===== src/rtl/phase_sequencer_if.sv =====
// rtl/phase_sequencer_if.sv - control, wait-request and phase-strobe bundle of the phase sequencer
`timescale 1ns/1ps

interface phase_sequencer_if #(
   parameter int PHASES      = 3,
   parameter int CHANNELS    = 4,
   parameter int COUNT_WIDTH = 16
);
   localparam int PW = (PHASES > 1) ? $clog2(PHASES) : 1;
   localparam int CW = (CHANNELS > 1) ? $clog2(CHANNELS) : 1;

   logic                   enable;
   logic                   run_mode;
   logic                   step;
   logic [CHANNELS-1:0]    wait_req;
   logic                   clear_timeout;
   logic [PHASES-1:0]      out;
   logic [PW-1:0]          phase;
   logic [COUNT_WIDTH-1:0] cycle_count;
   logic                   running;
   logic                   stalled;
   logic                   timeout;
   logic [CW-1:0]          timeout_ch;

   // master: the sequencer that issues strobes; slave: the bus agents and controller
   modport master (
      input  enable, run_mode, step, wait_req, clear_timeout,
      output out, phase, cycle_count, running, stalled, timeout, timeout_ch
   );

   modport slave (
      output enable, run_mode, step, wait_req, clear_timeout,
      input  out, phase, cycle_count, running, stalled, timeout, timeout_ch
   );
endinterface


===== src/rtl/phase_sequencer.sv =====
// rtl/phase_sequencer.sv - one-hot bus phase strobe generator with wait states, single-step and cycle counter
`timescale 1ns/1ps

module phase_sequencer #(
   parameter int PHASES      = 3,
   parameter int CHANNELS    = 4,
   parameter int WAIT_PHASE  = 1,
   parameter int WAIT_MAX    = 15,
   parameter int COUNT_WIDTH = 16
) (
   input  logic              clk,
   input  logic              reset,
   phase_sequencer_if.master bus
);
   localparam int PW  = (PHASES > 1) ? $clog2(PHASES) : 1;
   localparam int CW  = (CHANNELS > 1) ? $clog2(CHANNELS) : 1;
   localparam int WCW = $clog2(WAIT_MAX + 1);

   localparam logic [PW-1:0]  WAIT_IDX = PW'(WAIT_PHASE);
   localparam logic [PW-1:0]  LAST_IDX = PW'(PHASES - 1);
   localparam logic [WCW-1:0] WAIT_LIM = WCW'(WAIT_MAX);

   typedef enum logic [1:0] {IDLE, RUN, STALL, HOLD} state_t;

   state_t                 state_q, state_d;
   logic [PW-1:0]          phase_q, phase_d;
   logic [PHASES-1:0]      out_q, out_d;
   logic [COUNT_WIDTH-1:0] count_q, count_d;
   logic [WCW-1:0]         wait_cnt_q, wait_cnt_d;
   logic                   running_q, running_d;
   logic                   stalled_q, stalled_d;
   logic                   timeout_q, timeout_d;
   logic [CW-1:0]          timeout_ch_q, timeout_ch_d;
   logic                   step_q, step_d;

   logic                   issue;
   logic                   step_rise;
   logic                   any_wait;
   logic [CW-1:0]          lowest_ch;

   assign step_rise = bus.step & ~step_q;
   assign any_wait  = |bus.wait_req;

   always_comb begin
      lowest_ch = '0;
      for (int i = CHANNELS - 1; i >= 0; i--) begin
         if (bus.wait_req[i]) lowest_ch = CW'(i);
      end
   end

   always_comb begin
      state_d      = state_q;
      phase_d      = phase_q;
      out_d        = '0;
      count_d      = count_q;
      wait_cnt_d   = wait_cnt_q;
      step_d       = bus.step;
      timeout_d    = bus.clear_timeout ? 1'b0 : timeout_q;
      timeout_ch_d = bus.clear_timeout ? '0 : timeout_ch_q;
      issue        = 1'b0;

      case (state_q)
         IDLE: begin
            if (bus.enable) state_d = bus.run_mode ? RUN : HOLD;
         end
         HOLD: begin
            if (!bus.enable)                       state_d = IDLE;
            else if (bus.run_mode || step_rise)    state_d = RUN;
         end
         RUN: begin
            if (phase_q == WAIT_IDX && any_wait) begin
               state_d    = STALL;
               wait_cnt_d = WCW'(1);
            end else begin
               issue = 1'b1;
            end
         end
         STALL: begin
            if (!any_wait) begin
               issue = 1'b1;
            end else if (wait_cnt_q == WAIT_LIM) begin
               // forced advance; a same-cycle clear_timeout loses to the new timeout
               issue        = 1'b1;
               timeout_d    = 1'b1;
               timeout_ch_d = lowest_ch;
            end else begin
               wait_cnt_d = wait_cnt_q + WCW'(1);
            end
         end
         default: state_d = IDLE;
      endcase

      if (issue) begin
         out_d      = PHASES'(1) << phase_q;
         wait_cnt_d = '0;
         if (phase_q == LAST_IDX) begin
            // cycle boundary: the only point where enable and run_mode take effect
            phase_d = '0;
            count_d = count_q + COUNT_WIDTH'(1);
            if (!bus.enable)        state_d = IDLE;
            else if (!bus.run_mode) state_d = HOLD;
            else                    state_d = RUN;
         end else begin
            phase_d = phase_q + PW'(1);
            state_d = RUN;
         end
      end

      running_d = (state_d == RUN) || (state_d == STALL);
      stalled_d = (state_d == STALL);
   end

   always_ff @(posedge clk or negedge reset) begin
      if (!reset) begin
         state_q      <= IDLE;
         phase_q      <= '0;
         out_q        <= '0;
         count_q      <= '0;
         wait_cnt_q   <= '0;
         running_q    <= 1'b0;
         stalled_q    <= 1'b0;
         timeout_q    <= 1'b0;
         timeout_ch_q <= '0;
         step_q       <= 1'b0;
      end else begin
         state_q      <= state_d;
         phase_q      <= phase_d;
         out_q        <= out_d;
         count_q      <= count_d;
         wait_cnt_q   <= wait_cnt_d;
         running_q    <= running_d;
         stalled_q    <= stalled_d;
         timeout_q    <= timeout_d;
         timeout_ch_q <= timeout_ch_d;
         step_q       <= step_d;
      end
   end

   assign bus.out         = out_q;
   assign bus.phase       = phase_q;
   assign bus.cycle_count = count_q;
   assign bus.running     = running_q;
   assign bus.stalled     = stalled_q;
   assign bus.timeout     = timeout_q;
   assign bus.timeout_ch  = timeout_ch_q;
endmodule

===== src/flat_wrapper.sv =====
// flat-port wrapper written by rule: the top's interface ports become plain ports
module phase_sequencer_flat 
#(
   parameter int PHASES      = 3,
   parameter int CHANNELS    = 4,
   parameter int WAIT_PHASE  = 1,
   parameter int WAIT_MAX    = 15,
   parameter int COUNT_WIDTH = 16
)
  (clk, reset, bus_enable, bus_run_mode, bus_step, bus_wait_req, bus_clear_timeout, bus_out, bus_phase, bus_cycle_count, bus_running, bus_stalled, bus_timeout, bus_timeout_ch);
  phase_sequencer_if #(.PHASES(PHASES), .CHANNELS(CHANNELS), .COUNT_WIDTH(COUNT_WIDTH)) bus_i ();
  input  logic clk;
  input  logic reset;
  input wire logic [$bits(bus_i.enable)-1:0] bus_enable;
  input wire logic [$bits(bus_i.run_mode)-1:0] bus_run_mode;
  input wire logic [$bits(bus_i.step)-1:0] bus_step;
  input wire logic [$bits(bus_i.wait_req)-1:0] bus_wait_req;
  input wire logic [$bits(bus_i.clear_timeout)-1:0] bus_clear_timeout;
  output wire logic [$bits(bus_i.out)-1:0] bus_out;
  output wire logic [$bits(bus_i.phase)-1:0] bus_phase;
  output wire logic [$bits(bus_i.cycle_count)-1:0] bus_cycle_count;
  output wire logic [$bits(bus_i.running)-1:0] bus_running;
  output wire logic [$bits(bus_i.stalled)-1:0] bus_stalled;
  output wire logic [$bits(bus_i.timeout)-1:0] bus_timeout;
  output wire logic [$bits(bus_i.timeout_ch)-1:0] bus_timeout_ch;
  assign bus_i.enable = bus_enable;
  assign bus_i.run_mode = bus_run_mode;
  assign bus_i.step = bus_step;
  assign bus_i.wait_req = bus_wait_req;
  assign bus_i.clear_timeout = bus_clear_timeout;
  assign bus_out = bus_i.out;
  assign bus_phase = bus_i.phase;
  assign bus_cycle_count = bus_i.cycle_count;
  assign bus_running = bus_i.running;
  assign bus_stalled = bus_i.stalled;
  assign bus_timeout = bus_i.timeout;
  assign bus_timeout_ch = bus_i.timeout_ch;
  phase_sequencer #(.PHASES(PHASES), .CHANNELS(CHANNELS), .WAIT_PHASE(WAIT_PHASE), .WAIT_MAX(WAIT_MAX), .COUNT_WIDTH(COUNT_WIDTH)) u_core (.clk(clk), .reset(reset), .bus(bus_i));
endmodule

===== config.mk =====
export PLATFORM = asap7
export DESIGN_NAME = phase_sequencer_flat
export DESIGN_NICKNAME = d
export VERILOG_FILES = /design/src/rtl/phase_sequencer_if.sv /design/src/rtl/phase_sequencer.sv /design/src/flat_wrapper.sv
export SDC_FILE = /design/constraint.sdc
export NUM_CORES = 1
export LEC_CHECK = 0
export ABC_AREA = 1
export BUFFER_PORTS_ARGS = -buffer_cell BUFx2_ASAP7_75t_R
export CAP_MARGIN = 20
export CELL_PAD_IN_SITES_DETAIL_PLACEMENT = 1
export CELL_PAD_IN_SITES_GLOBAL_PLACEMENT = 1
export CORE_MARGIN = 0.75
export CORE_UTILIZATION = 44
export CORNER = BC
export CTS_CLUSTER_SIZE = 24
export DETAILED_ROUTE_END_ITERATION = 8
export GPL_ROUTABILITY_DRIVEN = 0
export PLACE_DENSITY_LB_ADDON = 0.3
export SETUP_SLACK_MARGIN = 10.0
export SLEW_MARGIN = 40
export SYNTH_ARGS = -nofsm -noshare
export SYNTH_HDL_FRONTEND = slang
export SYNTH_SLANG_ARGS = --single-unit

===== constraint.sdc =====
# times in ps, capacitances in fF
create_clock -name clk -period 265 [get_ports clk]
set_input_delay 53 -clock clk [delete_from_list [all_inputs] [get_ports clk]]
set_output_delay 53 -clock clk [all_outputs]
set_load 0.5 [all_outputs]

Yosys cells after proc, flatten, opt, wreduce, memory -nomap -nowiden:

Index checks and enable logic that the tools add are counted.

* bits in registers: 33
* bits in latches: 0
* memory bits (writable): 0
* ROM bits: 0
* input port bits: 10
* output and inout bits: 26
* word-level logic and storage cells: 67
* memories kept: 0

* add/subtract/negate cells: 3
* multipliers: 0
* divide/modulo/power cells: 0
* magnitude comparators: 0
* equal/unequal tests: 11
* shift operators: 1
* multiplexer cells: 32
* bitwise operators: 2
* reductions and logical operators: 8

Operators by type and width (count)
* two-way mux 2 bit: 17
* adder 16 x 1 -> 16 bit, second input constant: 1
* two-way mux 4 bit: 4
* equality test 2 bit, second input constant: 4
* case mux 4 bit (2 select lines): 1
* two-way mux 1 bit: 7
* equality test 2 x 1 -> 1 bit, second input constant: 3
* inequality test 3 x 1 -> 1 bit, second input constant: 2
* case mux 2 bit (3 select lines): 1
* adder 4 x 1 -> 4 bit, second input constant: 1
* equality test 4 bit, second input constant: 1
* AND reduction 4 bit: 1
* OR reduction 4 bit: 1
* two-way mux 3 bit: 1
* inequality test 3 x 2 -> 1 bit, second input constant: 1
* nonzero test 3 bit: 1
* << shifter 1 x 2 -> 3 bit, first input constant: 1
* adder 2 x 1 -> 2 bit, second input constant: 1
* zero test 2 bit: 1
* logical OR 1 bit: 2
* case mux 1 bit (2 select lines): 1
* AND reduction 2 bit: 1
* bitwise AND 1 bit: 1
* logical AND 1 bit: 1
* inverter 1 bit: 1

Longest topological paths before layout:

* depth in word-level cells: 9
* depth in mapped cells: 9
* mapped depth without buffers: 9

Worst setup path before layout:

No wires, ideal clock.

* path kind: register to register
* start point: register u_core.wait_cnt_q[0]
* end point: register u_core.count_q[3] (netlist: u_core.bus.cycle_count[3])
* setup time: 14.9 ps
* arrival: 177.3 ps
* required time: 250.1 ps
* setup slack: 72.8 ps
* cell stages (with the launch flop): 9
* path buffers: 1
* clock period less this slack: 192.2 ps
* path through: DFFASRHQNx1 -> NOR2x2 -> NAND2x2 -> AOI21x1 -> OAI21x1 -> BUFx6f -> NOR2x2 -> AND2x2 -> NOR2x2

* longest elaborated chain between the ends: 5

RTL lines
* from (decl): RTL line phase_sequencer.sv:29 `logic [WCW-1:0] wait_cnt_q, wait_cnt_d;`
* from (signal assigned): RTL line phase_sequencer.sv:130 `wait_cnt_q <= wait_cnt_d;`
* equality test 4 bit: RTL line phase_sequencer.sv:81 `end else if (wait_cnt_q == WAIT_LIM) begin`
* two-way mux 1 bit: RTL line phase_sequencer.sv:81
* two-way mux 1 bit: RTL line phase_sequencer.sv:79 `if (!any_wait) begin`
* case mux 1 bit (2 select lines): RTL line phase_sequencer.sv:62 `case (state_q)`
* AND reduction 2 bit (no line)
* to (signal assigned): RTL line phase_sequencer.sv:129 `count_q <= count_d;`
* to (decl): RTL line phase_sequencer.sv:28 `logic [COUNT_WIDTH-1:0] count_q, count_d;`

No other way between the ends.
A chain may end at the register's enable or synchronous reset.

Worst setup path after layout:

* start point: register u_core.wait_cnt_q[0]
* end point: register u_core.count_q[7] (netlist: u_core.bus.cycle_count[7])

The elaborated chain is that of the path after synthesis.

==> impl_metrics.yaml <==
yosys:
  yosys.area.top_type: "DFFASRHQNx1"
  async_flop_share: 1.000
  synth_top_area_frac: 0.5003
  synth-seq-cells: 33
  syn_inst: 174
  yosys-top-cells-count: "INVx1 (40), DFFASRHQNx1 (33), NOR2x1 (17)"
  synth_seq_area_share: 0.5003
  synthFlopType: "DFFASRHQNx1"
  synthTopCellsByArea: "DFFASRHQNx1 (50%), INVx1 (7.0%), NOR2x1 (5.9%), AOI21x1 (5.6%), NAND2x1 (5.6%)"
  ys_types: 24
  ys_warn_count: 1
  syn-cell-area_sq_um: 25.01
  yosysMostFrequentCell: "INVx1"
  syn_avg_cell_area_sq_um: 0.1437
grt:
  grt_overflow: 0
  grt_max_degree: 34
  grt_pass1_wl_microns: 721
  grt_usage: 0.07155
  first_global_vias: 1696
cells_and_area:
  nNetsFinal: 258
  syn_to_final_growth_pct: 24.31
  nFillCells: 413
  multiInputGateArea_sq_um: 10.16
  utilization: 0.5681
  drive_above_1_share: 0.2984
  ff_latch_area_sq_um: 12.51
  diodes: 0
power:
  swShare: 0.3905
  pwr-share-comb: 0.407
  p_seq_frac: 0.414
  power.leakage_uw: 0.01524
  ir_worst_vdd_v: 0.003604
  internal-power_uw: 365.4
  power.density_nw_per_um2: 19290
  p_sw_uw: 234.1
  pwr-share-clk: 0.179
placement:
  place_hpwl_microns: 327.3
  port_buffers: 35
worst_setup_path:
  r2r_start: "u_core.wait_cnt_q[0]"
  worstPathMaxFanout: 6
  critical_path_class: "flip-flop to flip-flop"
  startpoint: "u_core.wait_cnt_q[0]"
  crit_required_ps: 289
  crit_path_end_kind: "flip-flop"
  cp.arrival_ps: 251
  critPathLaunchType: "flip-flop"
detailed_routing:
  drt_pre_antenna_iters: 2
  via_per_inst: 5.252
  wl_m3_microns: 219
  drtIter0Drc: 20
  ant_nets: 0
  wl_m4_microns: 30
  drc: 0
  wl_per_cell_microns: 1.351
  num_vias: 1586
  drt-total-wl_microns: 408
  wl_m2_microns: 141
clock_tree:
  cts_root_buf: "BUFx2"
  cts_resized: 0
  cts.sinks: 33
  cts_setup_buffers: 0
  insertion_delay_ps: 37
  cts_inserted_buffers: 5
  clk_path_buf_depth: 2
  h-tree-depth: 2
  cts_hold_buf: 0
  cts_tree: "done"
  path_clk_slew_ps: 22
timing:
  fmax_mhz: 4414
  finalCritPeriodShare: 0.8549
  tightest_slew_ps: 104.9
  tns_ps: 0
  period_needed_ps: 226.6
  final_hold_viol_count: 0
  rsz0062_at_grt: "no"
  skew_ps: 2.845
  finalSetupViolCount: 0
  slew_viol_final: 0
  slew-limit-headroom: 0.6722
die:
  pin_count: 36
  core_sq_um: 54.72
  die_w_microns: 9.038
  die_area_sq_um: 81.69
  dieHeight_microns: 9.038
  rows: 27
  initial_utilization: 0.4570
flow_run:
  maxCapViolations: 0
hold_path:
  hold_path_class: "input port to flip-flop"
  hold_start: "bus_step"
run_status:
  status: "complete, no violations"
## area by class of cell
type,count,area share
timing repair buffer,36,0.08490
sequential,33,0.4024
clock buffer,7,0.01970
inverter,46,0.06895
tap,54,0.05066
multi-input combinational,93,0.3269
tie,33,0.04644
## path summary, 6_finish.rpt
kind,end,slack [ps],cells past startpoint
worst min-delay path,u_core.step_q,14,1
worst max register to register,u_core.bus.cycle_count[7],38,8
max in group asynchronous,u_core.wait_cnt_q[3],212,1
min in group asynchronous,u_core.bus.cycle_count[13],29,1
worst min register to register,u_core.bus.timeout_ch[0],38,1
worst max-delay path,u_core.bus.cycle_count[7],38,8
## flip-flops by register name, summed over array words and instances, names as in the netlist
register,cells
u_core.bus.cycle_count,16
u_core.bus.out,3
u_core.bus.phase,2
u_core.bus.running,1
u_core.bus.stalled,1
u_core.bus.timeout,1
u_core.bus.timeout_ch,2
u_core.state_q,2
u_core.step_q,1
u_core.wait_cnt_q,4
## power by group through the flow
stage                     Sequential, uW  Clock (uW)  Combinational, uW
final                                248         107                244
after global routing                 252         115                259
after CTS                            249         110                246
after detailed placement             254           0                245
after global placement               253           0                243
after floorplan                      250           0                195
## per-stage QoR
| step | worst slack, ps | power (uW) | cells | instance area [sq um] | hold slack, ps |
|---|---|---|---|---|---|
| 3_5_place_dp | 32.67 | 499.4 | 295 | 30.47 | 38.95 |
| 6_report | 38.44 | 599.5 | 302 | 31.08 | 14.36 |
| 5_1_grt | 27.40 | 625.8 | 302 | 31.08 | 11.55 |
| 3_3_place_gp | 36.04 | 495.7 | 295 | 30.47 | 38.02 |
| 2_1_floorplan | 72.81 | 444.5 | 206 | 26.40 | 36.10 |
| 4_1_cts | 37.08 | 605.0 | 302 | 31.08 | 13.51 |
## logic make-up after synthesis
kind of cell              after synthesis  synth area share
AOI/OAI and AO/OA                      29            0.1306
and+or+nand+nor                        56            0.2239
xor gates and xnor gates                8           0.05190
other                                   1          0.001749
DFF                                    33            0.5003
buffers and inverters                  47           0.09155
## cells in the final DEF (no fill, tap or decap), types with 5 or more instances in the layout
cell type,instances
BUFx2,41
INVx1,40
DFFASRHQNx1,33
TIEHIx1,33
NOR2x1,17
NAND2x1,16
AOI21x1,12
AND2x2,7
XOR2x2,7
NOR2x2,6
INVx2,5
OAI21x1,5
AO21x1,5
## critical path, cell delays in order, from the launching register on
cell and delay, ps:
DFFASRHQNx1 61, NOR2x2 17, NAND2x2 15, AOI21x1 15, OAI21x1 31, NOR2x1 34
NAND2x1 20, INVx1 9, NOR2x1 8
## metal layers
layer,global-route usage,part of all wire,vias to the layer above
M1,-,-,630
M3,0.1487,0.54,66
M4,0.02973,0.074,29
M7,0,0,-
M5,0.02350,0.042,0
M6,0,0,0
M2,0.1473,0.35,861
Power figures use the tool's default switching activity.
